<file path="src/rtl/cmd_pwm_driver.sv">
// Differential PWM motor driver: speed/steer mixing, period-aligned duty, reversal dead time.
// Optional command watchdog (sticky fault + forced OFF) is built when CMD_WDT_EN is defined.
module cmd_pwm_driver #(
  parameter int CMD_L   = 4,
  parameter int CENTER  = 8,
  parameter int PRESC   = 4,
  parameter int DEAD_T  = 8,
  parameter int WDT_CYC = 1000
) (
  input  logic             clk,
  input  logic             rst,
  input  logic             en,
  input  logic [CMD_L-1:0] speed_cmd,
  input  logic [CMD_L-1:0] dir_cmd,
  input  logic             cmd_stb,
  output logic             pwm_l,
  output logic             pwm_r,
  output logic             dir_l,
  output logic             dir_r,
  output logic             period_sync,
  output logic             fault
);

  localparam int MAX = 2**CMD_L - 1;
  localparam int MW  = CMD_L + 2;
  localparam int PW  = (PRESC > 1) ? $clog2(PRESC) : 1;
  localparam int DW  = (DEAD_T > 0) ? $clog2(DEAD_T + 1) : 1;
  localparam logic signed [MW-1:0] CENTER_S = MW'(CENTER);

  typedef enum logic [1:0] {ST_OFF, ST_RUN, ST_DEAD} state_t;
  typedef struct packed {
    logic             dir;
    logic [CMD_L-1:0] mag;
  } req_t;

  // Sign becomes the direction request; magnitude saturates at full scale.
  function automatic req_t mix_sat(input logic signed [MW-1:0] v);
    req_t       r;
    logic [MW-1:0] a;
    a     = v[MW-1] ? $unsigned(-v) : $unsigned(v);
    r.dir = v[MW-1];
    r.mag = (a > MW'(MAX)) ? CMD_L'(MAX) : a[CMD_L-1:0];
    return r;
  endfunction

  logic [PW-1:0]    r_presc;
  logic [CMD_L-1:0] r_pwm_cnt;
  logic             r_period_sync;
  logic             w_tick;
  logic             w_boundary;

  assign w_tick     = (r_presc == PW'(PRESC - 1));
  assign w_boundary = w_tick && (r_pwm_cnt == CMD_L'(MAX - 1));

  always_ff @(posedge clk) begin
    if (rst) begin
      r_presc       <= '0;
      r_pwm_cnt     <= '0;
      r_period_sync <= 1'b0;
    end else begin
      // NOTE: state uses <= so every register samples pre-edge values; = here would chain updates.
      r_presc <= w_tick ? '0 : r_presc + 1'b1;
      if (w_tick) r_pwm_cnt <= w_boundary ? '0 : r_pwm_cnt + 1'b1;
      r_period_sync <= w_boundary;
    end
  end

  logic signed [MW-1:0] w_speed;
  logic signed [MW-1:0] w_diff;
  logic signed [MW-1:0] w_mix_l;
  logic signed [MW-1:0] w_mix_r;
  req_t                 w_req [2];

  always_comb begin
    w_speed  = signed'(MW'(speed_cmd));
    w_diff   = signed'(MW'(dir_cmd)) - CENTER_S;
    w_mix_l  = w_speed + w_diff;
    w_mix_r  = w_speed - w_diff;
    w_req[0] = mix_sat(w_mix_l);
    w_req[1] = mix_sat(w_mix_r);
  end

  logic w_force_off;

`ifdef CMD_WDT_EN
  localparam int WW = $clog2(WDT_CYC + 1);

  logic [WW-1:0] r_wdt;
  logic          r_fault;
  logic          w_trip;

  // Trip on the same edge the count reaches WDT_CYC so drive is cut without extra latency.
  assign w_trip = en && !cmd_stb && (r_wdt == WW'(WDT_CYC - 1));

  always_ff @(posedge clk) begin
    if (rst) begin
      r_wdt   <= '0;
      r_fault <= 1'b0;
    end else begin
      if (cmd_stb || !en)            r_wdt <= '0;
      else if (r_wdt != WW'(WDT_CYC)) r_wdt <= r_wdt + 1'b1;
      if (cmd_stb)     r_fault <= 1'b0;
      else if (w_trip) r_fault <= 1'b1;
    end
  end

  assign w_force_off = r_fault || w_trip;
  assign fault       = r_fault;
`else
  logic w_unused;

  assign w_unused    = cmd_stb | (WDT_CYC < 1);
  assign w_force_off = 1'b0;
  assign fault       = 1'b0;
`endif

  logic w_run_ok;

  assign w_run_ok = en && !w_force_off;

  state_t           r_state    [2];
  logic [CMD_L-1:0] r_duty     [2];
  logic             r_dir      [2];
  logic             r_req_dir  [2];
  logic [DW-1:0]    r_dead_cnt [2];
  logic             r_pwm      [2];

  always_ff @(posedge clk) begin
    if (rst) begin
      for (int i = 0; i < 2; i++) begin
        r_state[i]    <= ST_OFF;
        r_duty[i]     <= '0;
        r_dir[i]      <= 1'b0;
        r_req_dir[i]  <= 1'b0;
        r_dead_cnt[i] <= '0;
        r_pwm[i]      <= 1'b0;
      end
    end else begin
      for (int i = 0; i < 2; i++) begin
        r_pwm[i] <= w_run_ok && (r_state[i] == ST_RUN) && (r_pwm_cnt < r_duty[i]);
        if (w_boundary) r_req_dir[i] <= w_req[i].dir;

        if (!w_run_ok) begin
          r_state[i] <= ST_OFF;
          r_duty[i]  <= '0;
        end else begin
          case (r_state[i])
            ST_OFF: begin
              // A pending reversal enters RUN dark and takes the dead-time path next period.
              if (w_boundary) begin
                r_state[i] <= ST_RUN;
                r_duty[i]  <= (w_req[i].dir == r_dir[i] || w_req[i].mag == '0) ? w_req[i].mag : '0;
              end
            end
            ST_RUN: begin
              if (w_boundary) begin
                if (w_req[i].dir == r_dir[i] || w_req[i].mag == '0) begin
                  r_duty[i] <= w_req[i].mag;
                end else begin
                  r_state[i]    <= ST_DEAD;
                  r_dead_cnt[i] <= DW'(DEAD_T);
                  r_duty[i]     <= '0;
                end
              end
            end
            ST_DEAD: begin
              if (r_dead_cnt[i] <= DW'(1)) begin
                r_dir[i]      <= r_req_dir[i];
                r_state[i]    <= ST_RUN;
                r_dead_cnt[i] <= '0;
              end else begin
                r_dead_cnt[i] <= r_dead_cnt[i] - 1'b1;
              end
            end
            default: r_state[i] <= ST_OFF;
          endcase
        end
      end
    end
  end

  assign pwm_l       = r_pwm[0];
  assign pwm_r       = r_pwm[1];
  assign dir_l       = r_dir[0];
  assign dir_r       = r_dir[1];
  assign period_sync = r_period_sync;

endmodule

</file>
<file path="config.mk">
export PLATFORM = ihp-sg13g2
export DESIGN_NAME = cmd_pwm_driver
export DESIGN_NICKNAME = d
export VERILOG_FILES = /design/src/rtl/cmd_pwm_driver.sv
export SDC_FILE = /design/constraint.sdc
export NUM_CORES = 1
export LEC_CHECK = 0
export ABC_CLOCK_PERIOD_IN_PS = 1550
export BUFFER_PORTS_ARGS = -buffer_cell sg13g2_buf_2
export CORE_MARGIN = 20
export CORE_UTILIZATION = 60
export CTS_BUF_LIST = sg13g2_buf_4 sg13g2_buf_8
export CTS_CLUSTER_DIAMETER = 40
export DETAILED_ROUTE_END_ITERATION = 10
export GPL_ROUTABILITY_DRIVEN = 0
export PLACE_DENSITY = 0.79
export SLEW_MARGIN = 5
export SYNTH_ARGS = -nofsm -noshare
export SYNTH_HDL_FRONTEND = slang
export SYNTH_SLANG_ARGS = --single-unit
</file>
<file path="constraint.sdc">
create_clock -name clk -period 1.55 [get_ports clk]
set_input_delay 0.155 -clock clk [delete_from_list [all_inputs] [get_ports clk]]
set_output_delay 0.155 -clock clk [all_outputs]
set_load 0.05 [all_outputs]
</file>
==> flow_results.xml, run 1 <==
<?xml version="1.0" encoding="UTF-8"?>
<metrics>
  <group name="outcome">
    <metric name="outcome" unit="">finished clean</metric>
  </group>
  <group name="clock_network">
    <metric name="clkSinkCount" unit="">33</metric>
    <metric name="worst_skew_pair.late_latency" unit="ns">0.22</metric>
    <metric name="cts-buffers-inserted" unit="">9</metric>
    <metric name="clkSlewWorstSetupHoldPaths" unit="ns">0.04</metric>
    <metric name="ctsHtreeMaxLevel" unit="">3</metric>
    <metric name="cts_tree" unit="">built</metric>
    <metric name="cts_hold_repair.buffers" unit="">0</metric>
    <metric name="ctsResizeCount" unit="">0</metric>
    <metric name="clock_root_buffer" unit="">sg13g2_buf_4</metric>
    <metric name="clock_path_buffers" unit="">2</metric>
  </group>
  <group name="setup_path">
    <metric name="arrival" unit="ns">1.52</metric>
    <metric name="cp_top_family" unit="">simple AND/OR/NAND/NOR gates</metric>
    <metric name="timing.critical_path.buf_inv" unit="">1</metric>
    <metric name="timing.critical_path.slowest_cell_delay" unit="ns">0.23</metric>
    <metric name="startpoint_type" unit="">flop</metric>
    <metric name="crit_start" unit="">r_pwm_cnt[1]</metric>
    <metric name="worstSetupPathType" unit="">reg2reg</metric>
    <metric name="critPathSlowestCell" unit="">sg13g2_dfrbpq_1</metric>
    <metric name="cells_on_worst_reg2reg_path" unit="">7</metric>
    <metric name="r2r-start" unit="">r_pwm_cnt[1]</metric>
    <metric name="endpoint" unit="">r_duty[1][2]</metric>
    <metric name="reg2reg_to" unit="">r_duty[1][2]</metric>
    <metric name="cp.depth" unit="">7</metric>
    <metric name="path_common_cell" unit="">sg13g2_nand3_1</metric>
    <metric name="timing.critical_path.to_type" unit="">flop</metric>
    <metric name="data_required_time_of_the_worst_path" unit="ns">1.65</metric>
    <metric name="worst-r2r-setup-slack" unit="ns">0.13</metric>
    <metric name="critical_path.cell_chain" unit="">and3_1, nand3_1, buf_2, nor4_1, nand3_1, a221oi_1, a21o_1</metric>
    <metric name="worstPathMaxFanout" unit="">6</metric>
  </group>
  <group name="detailed_routing">
    <metric name="route.detailed.vias_per_inst" unit="">5.919</metric>
    <metric name="drc" unit="">0</metric>
    <metric name="violation_count_after_the_first_detailed_routing_iteration" unit="">133</metric>
    <metric name="vias" unit="">2119</metric>
    <metric name="post_drt_wl_per_cell" unit="um">19.08</metric>
    <metric name="totalWireLength" unit="um">6829</metric>
    <metric name="detail_route.first_pass.iterations" unit="">4</metric>
    <metric name="detail-route-antenna-nets" unit="">0</metric>
  </group>
  <group name="synthesis">
    <metric name="synth-seq-area-share" unit="%">39.73</metric>
    <metric name="synth.area.top_cells" unit="">sg13g2_dfrbpq_1 (40%), sg13g2_o21ai_1 (7.1%), sg13g2_nand2_1 (5.9%)</metric>
    <metric name="number_of_warning_messages_in_the_yosys_log" unit="">1</metric>
    <metric name="synth_top_area_share" unit="%">39.73</metric>
    <metric name="synth.ff_latch_count" unit="">33</metric>
    <metric name="syn_area_per_cell" unit="um^2">14.03</metric>
    <metric name="syn_area" unit="um^2">4070</metric>
    <metric name="synth.top_cells.by_count" unit="">sg13g2_dfrbpq_1 (33), sg13g2_nand2_1 (33), sg13g2_nor2_1 (33)</metric>
    <metric name="ys.flop_type" unit="">sg13g2_dfrbpq_1</metric>
    <metric name="synthDominantAreaCellType" unit="">sg13g2_dfrbpq_1</metric>
    <metric name="yosysUniqueCellTypes" unit="">31</metric>
    <metric name="mapped_cells" unit="">290</metric>
  </group>
  <group name="pwr">
    <metric name="pwr_density_cell" unit="nW/um^2">382.2</metric>
    <metric name="cellLeakagePower" unit="nW">138.9</metric>
    <metric name="power.ir.vdd_worst" unit="mV">2.646</metric>
  </group>
  <group name="placement">
    <metric name="place_inst" unit="">341</metric>
    <metric name="portBuffers" unit="">15</metric>
    <metric name="preCtsSetupSlack" unit="ns">0.1228</metric>
    <metric name="hpwlAfterDp" unit="um">5331</metric>
    <metric name="placement.cell_area" unit="um^2">4389</metric>
  </group>
  <group name="finish">
    <metric name="layout.cell_area.non_filler" unit="um^2">4567</metric>
    <metric name="design.final.nets" unit="">365</metric>
    <metric name="post-route-util" unit="%">70.09</metric>
    <metric name="register_area" unit="um^2">1617</metric>
    <metric name="instances_no_fill" unit="">358</metric>
    <metric name="area_growth" unit="%">12.22</metric>
    <metric name="fillers" unit="">340</metric>
    <metric name="layout-drive-gt1-share" unit="%">7.542</metric>
    <metric name="multi_input_comb_area" unit="um^2">2234</metric>
    <metric name="insertedDiodeCount" unit="">0</metric>
  </group>
  <group name="die">
    <metric name="initial_utilization" unit="%">62.46</metric>
    <metric name="core.rowCount" unit="">21</metric>
    <metric name="die_width" unit="um">122.4</metric>
    <metric name="tap_cells" unit="">0</metric>
    <metric name="boundaryPins" unit="">18</metric>
    <metric name="core_area" unit="um^2">6516</metric>
    <metric name="fp.dieH" unit="um">122.4</metric>
    <metric name="die_ar" unit="um^2">14970</metric>
  </group>
  <group name="timing">
    <metric name="max_slew.worst_pin.slew" unit="ns">0.3096</metric>
    <metric name="timing_max_transition_violations_final" unit="">0</metric>
    <metric name="min_period" unit="ns">1.419</metric>
    <metric name="setup-violations-final" unit="">0</metric>
    <metric name="fanout_violations" unit="">0</metric>
    <metric name="rsz_0062_raised_after_global_routing" unit="">false</metric>
    <metric name="finalHoldViolations" unit="">0</metric>
    <metric name="fin_tns_setup" unit="ns">0</metric>
    <metric name="clock-skew-final" unit="ns">0.003414</metric>
    <metric name="layout_worst_path_cycle_share" unit="%">91.55</metric>
    <metric name="layout_setup_ws" unit="ns">0.1309</metric>
    <metric name="timing.slew.headroom" unit="%">87.65</metric>
    <metric name="max_freq" unit="MHz">704.7</metric>
  </group>
  <group name="run">
    <metric name="max_cap_violations" unit="">0</metric>
  </group>
  <group name="global_route">
    <metric name="track_usage" unit="%">6.775</metric>
    <metric name="via_count_of_the_first_global_routing_pass" unit="">2010</metric>
    <metric name="first_pass_grt_wire_length" unit="um">11350</metric>
    <metric name="gr-total-overflow" unit="">0</metric>
    <metric name="antenna_found_initial" unit="">0</metric>
    <metric name="largest_net_degree_at_the_start_of_global_routing" unit="">9</metric>
  </group>
  <group name="hold_path">
    <metric name="holdCritPathClass" unit="">in2reg</metric>
  </group>
</metrics>
logic make-up after synthesis:
| logic type | share of synthesized area, % |
|---|---|
| mux | 0.4459 |
| simple gates | 30.72 |
| other cells | 0.3567 |
| buf+inv | 5.038 |
| xor+xnor | 2.497 |
| compound gates | 21.22 |
| flops | 39.73 |
metal layers:
metal / wire [um] / GRT usage (%) / up-vias / share of wire (%)
Metal1: - / - / 1141 / -
Metal2: 3860 / 18.66 / 922 / 57
Metal3: 2723 / 9.568 / 56 / 40
Metal4: 244 / 0 / 0 / 3.6
Metal5: 0 / 0 / - / 0
stage by stage:
stage	power [W]	hold slack (ns)
after floorplan	0.001293	0.2625
after global placement	0.001321	0.2739
after detailed placement	0.001324	0.2783
after CTS	0.001753	0.1783
after global routing	0.001817	0.1805
final	0.001745	0.1761
flip-flops by register name, indices dropped and copies added (netlist names):
| name | flops |
|---|---|
| r_dead_cnt | 8 |
| r_duty | 8 |
| r_pwm_cnt | 4 |
| r_state | 4 |
| r_dir | 2 |
| r_presc | 2 |
| r_pwm | 2 |
| r_req_dir | 2 |
| period_sync | 1 |
timing repair:
action / CTS / global route
endpoints found under the hold margin: 0 / 0
setup buffers: 0 / 1
endpoints found under the setup margin: 0 / 1
worst register-to-register path, stage by stage (launching register included):
cell and delay [ns]:
sg13g2_dfrbpq_1 0.23, sg13g2_and3_1 0.21, sg13g2_nand3_1 0.19, sg13g2_buf_2 0.14
sg13g2_nor4_1 0.12, sg13g2_nand3_1 0.14, sg13g2_a221oi_1 0.15, sg13g2_a21o_1 0.13
worst min path at each step:
stage                     slack, ns         start               end  cells after the start
final                          0.18           rst  r_dead_cnt[0][3]                      3
after global routing           0.18           rst  r_dead_cnt[0][3]                      3
after CTS                      0.18           rst  r_dead_cnt[0][3]                      3
after detailed placement       0.28  r_duty[0][0]      r_duty[0][0]                      2
after global placement         0.27  r_duty[0][1]      r_duty[0][1]                      2
after floorplan                0.26  r_duty[0][1]      r_duty[0][1]                      2
power breakdown:
group          total (W)  internal [W]  switching (W)
Clock           0.000430      0.000226       0.000204
Sequential       0.00117       0.00116     0.00000570
Combinational   0.000150     0.0000517      0.0000979
Total            0.00175       0.00144       0.000308
cells in the final DEF (no fill, tap or decap):
master	n
sg13g2_a21o_1	13
sg13g2_nor2b_1	13
sg13g2_or3_1	3
sg13g2_a21o_2	1
sg13g2_nand3_1	8
sg13g2_nand3b_1	6
sg13g2_buf_1	14
sg13g2_tielo	1
sg13g2_xnor2_1	3
sg13g2_a21oi_1	25
sg13g2_nand4_1	2
sg13g2_a221oi_1	7
sg13g2_nor2_1	33
sg13g2_and3_1	5
sg13g2_buf_2	16
sg13g2_and2_1	6
sg13g2_nor3_1	10
sg13g2_xor2_1	4
sg13g2_buf_4	9
sg13g2_nor4_1	7
sg13g2_a22oi_1	6
sg13g2_tiehi	33
sg13g2_o21ai_1	32
sg13g2_dfrbpq_1	33
sg13g2_or3_2	1
sg13g2_mux2_1	1
sg13g2_inv_1	17
sg13g2_or2_1	4
sg13g2_nand2_1	33
sg13g2_nand2b_1	12
cell type report:
class	instances	area share [%]
clock buffer	9	2.861
inverter	10	1.192
tie	34	5.403
sequential	33	35.40
multi-input combinational	235	48.91
clock inverter	7	0.8343
timing repair buffer	30	5.403
Power figures use the tool's default switching activity.
==> inputs of run 2 (changes only) <==
- CELL_PAD_IN_SITES_DETAIL_PLACEMENT: default -> 1
- CELL_PAD_IN_SITES_GLOBAL_PLACEMENT: default -> 1
- CORE_UTILIZATION: 60 -> 48
- PLACE_DENSITY: 0.79 -> 0.8
- RECOVER_POWER: default -> 100
==> flow_results.xml, run 2 (same netlist as run 1, synthesis figures left out) <==
<?xml version="1.0" encoding="UTF-8"?>
<metrics>
  <group name="setup_path">
    <metric name="cp.depth" unit="">6</metric>
    <metric name="path_common_cell" unit="">sg13g2_nand3_1</metric>
    <metric name="timing.critical_path.buf_inv" unit="">0</metric>
    <metric name="timing.critical_path.to_type" unit="">flop</metric>
    <metric name="worst-r2r-setup-slack" unit="ns">0.23</metric>
    <metric name="cells_on_worst_reg2reg_path" unit="">6</metric>
    <metric name="worstSetupPathType" unit="">reg2reg</metric>
    <metric name="critPathSlowestCell" unit="">sg13g2_dfrbpq_1</metric>
    <metric name="reg2reg_to" unit="">r_duty[1][2]</metric>
    <metric name="data_required_time_of_the_worst_path" unit="ns">1.66</metric>
    <metric name="critical_path.cell_chain" unit="">and3_1, nand3_1, nor4_1, nand3_1, a221oi_1, a21o_1</metric>
    <metric name="arrival" unit="ns">1.43</metric>
    <metric name="startpoint_type" unit="">flop</metric>
    <metric name="r2r-start" unit="">r_presc[0]</metric>
    <metric name="crit_start" unit="">r_presc[0]</metric>
    <metric name="cp_top_family" unit="">simple AND/OR/NAND/NOR gates</metric>
    <metric name="endpoint" unit="">r_duty[1][2]</metric>
    <metric name="timing.critical_path.slowest_cell_delay" unit="ns">0.23</metric>
    <metric name="worstPathMaxFanout" unit="">5</metric>
  </group>
  <group name="die">
    <metric name="boundaryPins" unit="">18</metric>
    <metric name="core.rowCount" unit="">23</metric>
    <metric name="tap_cells" unit="">0</metric>
    <metric name="die_ar" unit="um^2">17450</metric>
    <metric name="initial_utilization" unit="%">51.06</metric>
    <metric name="fp.dieH" unit="um">132.1</metric>
    <metric name="die_width" unit="um">132.1</metric>
    <metric name="core_area" unit="um^2">7971</metric>
  </group>
  <group name="placement">
    <metric name="portBuffers" unit="">15</metric>
    <metric name="hpwlAfterDp" unit="um">6075</metric>
  </group>
  <group name="detailed_routing">
    <metric name="detail-route-antenna-nets" unit="">0</metric>
    <metric name="detail_route.first_pass.iterations" unit="">4</metric>
    <metric name="post_drt_wl_per_cell" unit="um">21.03</metric>
    <metric name="route.detailed.vias_per_inst" unit="">5.698</metric>
    <metric name="drc" unit="">0</metric>
    <metric name="route.metal3.wl" unit="um">3144</metric>
    <metric name="totalWireLength" unit="um">7593</metric>
    <metric name="vias" unit="">2057</metric>
    <metric name="metal2Wirelength" unit="um">4395</metric>
    <metric name="violation_count_after_the_first_detailed_routing_iteration" unit="">68</metric>
    <metric name="highest-signal-layer" unit="">Metal4</metric>
    <metric name="route.metal4.wl" unit="um">53</metric>
  </group>
  <group name="global_route">
    <metric name="largest_net_degree_at_the_start_of_global_routing" unit="">9</metric>
    <metric name="via_count_of_the_first_global_routing_pass" unit="">2122</metric>
    <metric name="first_pass_grt_wire_length" unit="um">12260</metric>
    <metric name="gr-total-overflow" unit="">0</metric>
    <metric name="antenna_found_initial" unit="">0</metric>
    <metric name="track_usage" unit="%">6.063</metric>
  </group>
  <group name="timing">
    <metric name="fin_tns_setup" unit="ns">0</metric>
    <metric name="finalHoldViolations" unit="">0</metric>
    <metric name="clock-skew-final" unit="ns">0.004837</metric>
    <metric name="layout_worst_path_cycle_share" unit="%">84.98</metric>
    <metric name="fanout_violations" unit="">0</metric>
    <metric name="rsz_0062_raised_after_global_routing" unit="">false</metric>
    <metric name="setup-violations-final" unit="">0</metric>
    <metric name="timing_max_transition_violations_final" unit="">0</metric>
    <metric name="max_freq" unit="MHz">759.2</metric>
    <metric name="max_slew.worst_pin.slew" unit="ns">0.3313</metric>
    <metric name="timing.slew.headroom" unit="%">86.79</metric>
    <metric name="min_period" unit="ns">1.317</metric>
  </group>
  <group name="finish">
    <metric name="leading_cell_types_in_the_layout_fill_and_taps_excluded" unit="">sg13g2_nor2_1 (33), sg13g2_nand2_1 (33), sg13g2_dfrbpq_1 (33), sg13g2_tiehi (33), sg13g2_o21ai_1 (32)</metric>
    <metric name="layout-drive-gt1-share" unit="%">5.263</metric>
    <metric name="area_growth" unit="%">12.39</metric>
    <metric name="fillers" unit="">595</metric>
    <metric name="design.final.nets" unit="">368</metric>
    <metric name="top_regs" unit="">r_dead_cnt (8), r_duty (8)</metric>
    <metric name="insertedDiodeCount" unit="">0</metric>
  </group>
  <group name="outcome">
    <metric name="outcome" unit="">finished clean</metric>
  </group>
  <group name="clock_network">
    <metric name="clkSlewWorstSetupHoldPaths" unit="ns">0.04</metric>
    <metric name="cts_hold_repair.buffers" unit="">0</metric>
    <metric name="ctsResizeCount" unit="">0</metric>
    <metric name="clock_path_buffers" unit="">2</metric>
    <metric name="clock_root_buffer" unit="">sg13g2_buf_4</metric>
    <metric name="ctsHtreeMaxLevel" unit="">3</metric>
    <metric name="cts_tree" unit="">built</metric>
    <metric name="clkSinkCount" unit="">33</metric>
    <metric name="worst_skew_pair.late_latency" unit="ns">0.22</metric>
    <metric name="number_of_post_cts_setup_repair_buffers" unit="">0</metric>
    <metric name="cts-buffers-inserted" unit="">9</metric>
  </group>
  <group name="pwr">
    <metric name="report.power.total" unit="W">0.001760</metric>
    <metric name="power.ir.vdd_worst" unit="mV">6.173</metric>
    <metric name="pwr_density_cell" unit="nW/um^2">384.7</metric>
    <metric name="cellLeakagePower" unit="nW">188.0</metric>
  </group>
  <group name="run">
    <metric name="max_cap_violations" unit="">0</metric>
  </group>
  <group name="hold_path">
    <metric name="holdCritPathClass" unit="">in2reg</metric>
  </group>
</metrics>
run 2: cell count changes in the layout (fill, tap and decap cells not counted):
| cell | delta |
|---|---|
| sg13g2_buf_1 | +11 |
| sg13g2_buf_2 | -8 |
run 2: layout make-up:
class	count	area, um^2	share of cell area (%)
flip-flops and latches	33	1617	35.34
repair buffers	33	254.0	5.553
clock inverters	7	38.10	0.8330
clock buffers	9	130.6	2.856
tie cells	34	246.8	5.395
inverters	10	54.43	1.190
multi-input cells	235	2234	48.83
run 2: worst min path at each step:
stage,endpoint,cells past startpoint,startpoint
after global routing,r_duty[1][2],3,dir_cmd[3]
after global placement,r_duty[0][0],2,r_duty[0][0]
after CTS,r_duty[1][2],3,dir_cmd[3]
after detailed placement,r_duty[0][0],2,r_duty[0][0]
final,r_duty[1][2],3,dir_cmd[3]
after floorplan,r_duty[0][1],2,r_duty[0][1]
run 2: report_power, final:
part	internal (W)	total, W	switching, W
clock network	0.000226	0.000445	0.000219
logic	0.0000523	0.000149	0.0000970
registers	0.00116	0.00117	0.00000606
run 2: stage by stage:
| step | util [%] | setup slack, ns | instance area, um^2 | hold WS (ns) | cells |
|---|---|---|---|---|---|
| 2_1_floorplan | - | 0.2850 | 4302 | 0.2625 | 322 |
| 3_3_place_gp | 55.45 | 0.1874 | 4420 | 0.2723 | 345 |
| 3_5_place_dp | 55.45 | 0.1594 | 4420 | 0.2775 | 345 |
| 4_1_cts | 57.57 | 0.1963 | 4589 | 0.2352 | 361 |
| 5_1_grt | 57.39 | 0.06665 | 4574 | 0.2383 | 361 |
| 6_report | 57.39 | 0.2328 | 4574 | 0.2485 | 361 |
run 2: worst min-delay path, stage by stage:
cell	delay, ns
sg13g2_buf_2	0.09
sg13g2_a221oi_1	0.09
sg13g2_a21o_1	0.11
run 2: per-layer routing:
metal | vias to the layer above | GRT usage, %
Metal3 | 14 | 9.266
Metal4 | 0 | 0
Metal1 | 1147 | -
Metal5 | - | 0
Metal2 | 896 | 15.82
==> inputs of run 3 (changes only) <==
- ABC_AREA: default -> 1
- ABC_CLOCK_PERIOD_IN_PS: 1550 -> 1160
- CORE_UTILIZATION: 48 -> 43
- PLACE_DENSITY: 0.8 -> 0.77
- clock period: 1.55 -> 1.16 ns (I/O delays scaled with it)
==> flow_results.xml, run 3 <==
<?xml version="1.0" encoding="UTF-8"?>
<metrics>
  <group name="timing">
    <metric name="timing_max_transition_violations_final" unit="">0</metric>
    <metric name="min_period" unit="ns">1.277</metric>
    <metric name="clock-skew-final" unit="ns">0.007033</metric>
    <metric name="layout_setup_ws" unit="ns">-0.1166</metric>
    <metric name="finalHoldViolations" unit="">0</metric>
    <metric name="fin_tns_setup" unit="ns">-1.429</metric>
    <metric name="fanout_violations" unit="">0</metric>
    <metric name="rsz_0062_raised_after_global_routing" unit="">true</metric>
    <metric name="setup-violations-final" unit="">19</metric>
    <metric name="max_slew.worst_pin.slew" unit="ns">0.2263</metric>
    <metric name="timing.slew.headroom" unit="%">90.97</metric>
    <metric name="max_freq" unit="MHz">783.3</metric>
    <metric name="worst_hold_margin" unit="ns">0.1593</metric>
    <metric name="layout_worst_path_cycle_share" unit="%">110.0</metric>
  </group>
  <group name="synthesis">
    <metric name="synthDominantAreaCellType" unit="">sg13g2_dfrbpq_1</metric>
    <metric name="synth-seq-area-share" unit="%">43.13</metric>
    <metric name="ys.flop_type" unit="">sg13g2_dfrbpq_1</metric>
    <metric name="synth.top_cells.by_count" unit="">sg13g2_nand2_1 (42), sg13g2_inv_1 (35), sg13g2_dfrbpq_1 (33)</metric>
    <metric name="synth.area.top_cells" unit="">sg13g2_dfrbpq_1 (43%), sg13g2_nand2_1 (8.1%), sg13g2_nor2_1 (5.4%)</metric>
    <metric name="number_of_warning_messages_in_the_yosys_log" unit="">1</metric>
    <metric name="yosysUniqueCellTypes" unit="">30</metric>
    <metric name="syn_area" unit="um^2">3749</metric>
    <metric name="synth.most_common_cell" unit="">sg13g2_nand2_1</metric>
    <metric name="synth_top_area_share" unit="%">43.13</metric>
    <metric name="synth.ff_latch_count" unit="">33</metric>
    <metric name="syn_area_per_cell" unit="um^2">13.58</metric>
    <metric name="mapped_cells" unit="">276</metric>
  </group>
  <group name="die">
    <metric name="fp.dieH" unit="um">133.4</metric>
    <metric name="core_area" unit="um^2">8096</metric>
    <metric name="die_width" unit="um">133.4</metric>
    <metric name="initial_utilization" unit="%">46.30</metric>
    <metric name="tap_cells" unit="">0</metric>
    <metric name="die_ar" unit="um^2">17790</metric>
    <metric name="boundaryPins" unit="">18</metric>
    <metric name="core.rowCount" unit="">23</metric>
  </group>
  <group name="setup_path">
    <metric name="worstPathMaxFanout" unit="">4</metric>
    <metric name="timing.critical_path.slowest_cell_delay" unit="ns">0.20</metric>
    <metric name="critical_path.cell_chain" unit="">inv_4, nor3_2, nand3_1, nor2_2, buf_2, inv_4, nor2_2, nand2_2, buf_1, nand2_2, nor2_2, a21oi_2</metric>
    <metric name="startpoint_type" unit="">flop</metric>
    <metric name="path_common_cell" unit="">sg13g2_nor2_2</metric>
    <metric name="data_required_time_of_the_worst_path" unit="ns">1.26</metric>
    <metric name="arrival" unit="ns">1.38</metric>
    <metric name="timing.critical_path.to_type" unit="">flop</metric>
    <metric name="critPathSlowestCell" unit="">sg13g2_dfrbpq_2</metric>
    <metric name="cp_top_family" unit="">simple AND/OR/NAND/NOR gates</metric>
    <metric name="timing.critical_path.buf_inv" unit="">4</metric>
    <metric name="worstSetupPathType" unit="">reg2reg</metric>
  </group>
  <group name="detailed_routing">
    <metric name="drc" unit="">0</metric>
    <metric name="detail_route.first_pass.iterations" unit="">4</metric>
    <metric name="route.detailed.vias_per_inst" unit="">4.833</metric>
    <metric name="post_drt_wl_per_cell" unit="um">18.59</metric>
    <metric name="detail-route-antenna-nets" unit="">0</metric>
    <metric name="vias" unit="">1972</metric>
    <metric name="violation_count_after_the_first_detailed_routing_iteration" unit="">77</metric>
    <metric name="totalWireLength" unit="um">7584</metric>
  </group>
  <group name="global_route">
    <metric name="antenna_found_initial" unit="">0</metric>
    <metric name="track_usage" unit="%">6.090</metric>
    <metric name="first_pass_grt_wire_length" unit="um">12330</metric>
    <metric name="largest_net_degree_at_the_start_of_global_routing" unit="">9</metric>
    <metric name="gr-total-overflow" unit="">0</metric>
    <metric name="via_count_of_the_first_global_routing_pass" unit="">2122</metric>
  </group>
  <group name="outcome">
    <metric name="failed_checks" unit="">negative setup slack</metric>
    <metric name="outcome" unit="">finished with violations</metric>
  </group>
  <group name="placement">
    <metric name="place_inst" unit="">376</metric>
    <metric name="portBuffers" unit="">15</metric>
    <metric name="preCtsSetupSlack" unit="ns">-0.2195</metric>
    <metric name="placement.cell_area" unit="um^2">4502</metric>
    <metric name="hpwlAfterDp" unit="um">6007</metric>
  </group>
  <group name="clock_network">
    <metric name="clock_path_buffers" unit="">2</metric>
    <metric name="worst_skew_pair.late_latency" unit="ns">0.22</metric>
    <metric name="cts-buffers-inserted" unit="">9</metric>
    <metric name="cts_tree" unit="">built</metric>
    <metric name="ctsHtreeMaxLevel" unit="">3</metric>
    <metric name="clock_root_buffer" unit="">sg13g2_buf_4</metric>
    <metric name="clkSlewWorstSetupHoldPaths" unit="ns">0.04</metric>
    <metric name="clkSinkCount" unit="">33</metric>
  </group>
  <group name="finish">
    <metric name="layout.cell_area.non_filler" unit="um^2">4817</metric>
    <metric name="design.final.nets" unit="">415</metric>
    <metric name="top_regs" unit="">r_dead_cnt (8), r_duty (8)</metric>
    <metric name="mostFrequentLayoutCell" unit="">sg13g2_buf_1</metric>
    <metric name="area_growth" unit="%">28.51</metric>
    <metric name="leading_cell_types_in_the_layout_fill_and_taps_excluded" unit="">sg13g2_buf_1 (72), sg13g2_inv_1 (40), sg13g2_nand2_1 (40), sg13g2_tiehi (33), sg13g2_dfrbpq_1 (32)</metric>
    <metric name="layout-drive-gt1-share" unit="%">15.44</metric>
    <metric name="insertedDiodeCount" unit="">0</metric>
    <metric name="instances_no_fill" unit="">408</metric>
  </group>
  <group name="pwr">
    <metric name="pwr_density_cell" unit="nW/um^2">500.7</metric>
    <metric name="clkPwrFrac" unit="%">24.9</metric>
    <metric name="cellLeakagePower" unit="nW">174.3</metric>
    <metric name="power.ir.vdd_worst" unit="mV">5.939</metric>
    <metric name="power.switching" unit="W">0.0004514</metric>
    <metric name="comb_power_share" unit="%">10.4</metric>
    <metric name="power.sequential.fraction" unit="%">64.7</metric>
    <metric name="cell_internal_pwr" unit="W">0.001960</metric>
    <metric name="net_switching_fraction_of_the_power" unit="%">18.71</metric>
  </group>
  <group name="hold_path">
    <metric name="holdCritPathClass" unit="">in2reg</metric>
  </group>
  <group name="run">
    <metric name="max_cap_violations" unit="">0</metric>
  </group>
</metrics>
run 3: cell types whose count changed in the layout (fill, tap and decap cells not counted), moves of 8 or more:
cell,change
sg13g2_nand2_2,+14
sg13g2_a21o_1,-12
sg13g2_buf_1,+47
sg13g2_o21ai_1,-10
sg13g2_inv_1,+23
sg13g2_a21oi_1,-17
sg13g2_xnor2_1,+8
run 3: logic make-up (layout without fill, tap and decap cells):
logic type | count (synthesis) | count (layout) | share of synthesized area [%]
compound gates | 37 | 37 | 9.534
xor+xnor | 15 | 15 | 5.808
buf+inv | 43 | 143 | 6.776
flops | 33 | 33 | 43.13
other cells | 2 | 34 | 0.3872
simple gates | 146 | 146 | 34.37
run 3: cell type report:
| class | instances | area (um^2) |
|---|---|---|
| Multi-Input combinational cell | 198 | 1889 |
| Tie cell | 34 | 246.8 |
| Sequential cell | 33 | 1618 |
| Timing Repair Buffer | 86 | 649.6 |
| Inverter | 41 | 244.9 |
| Clock buffer | 9 | 130.6 |
| Clock inverter | 7 | 38.10 |
| Fill cell | 630 | 3279 |
run 3: what timing repair did:
action | in CTS | in global routing
setup endpoints to repair | 14 | 23
setup buffers | 13 | 7
hold buffers | 0 | 0
gates cloned | 0 | 0
pin swaps | 5 | 6
gates resized for setup | 1 | 12
run 3: path summary, 6_finish.rpt:
check | start | to | slack [ns] | depth (start not counted)
worst max-delay path | r_pwm_cnt[2] | r_dead_cnt[1][3] | -0.12 | 12
worst min-delay path | rst | r_pwm_cnt[0] | 0.16 | 3
worst max register to register | r_pwm_cnt[2] | r_dead_cnt[1][3] | -0.12 | 12
worst min register to register | r_duty[1][0] | r_duty[1][0] | 0.31 | 2
run 3: stage by stage:
step           power [W]  utilization [%]
6_report        0.002412            59.50
5_1_grt         0.002500            59.50
4_1_cts         0.002419            58.79
3_5_place_dp    0.001825            55.60
3_3_place_gp    0.001817            55.60
2_1_floorplan   0.001733                -
run 3: worst reg2reg max path: stages, from the launching register on:
cell and delay, ns:
sg13g2_dfrbpq_2 0.20, sg13g2_inv_4 0.03, sg13g2_nor3_2 0.08, sg13g2_nand3_1 0.15, sg13g2_nor2_2 0.12, sg13g2_buf_2 0.12
sg13g2_inv_4 0.03, sg13g2_nor2_2 0.07, sg13g2_nand2_2 0.11, sg13g2_buf_1 0.10, sg13g2_nand2_2 0.06, sg13g2_nor2_2 0.05
sg13g2_a21oi_2 0.05
run 3: routing by layer:
layer	track usage (%)	routed length, um
Metal5	0	0
Metal4	0	81
Metal3	9.031	3039
Metal2	16.27	4463
run 3: power by group through the flow:
stage | Sequential (W) | Clock, W | Combinational, W
after floorplan | 0.00158 | 0 | 0.000151
after global placement | 0.00158 | 0 | 0.000239
after detailed placement | 0.00158 | 0 | 0.000246
after CTS | 0.00156 | 0.000612 | 0.000247
after global routing | 0.00156 | 0.000656 | 0.000284
final | 0.00156 | 0.000600 | 0.000251
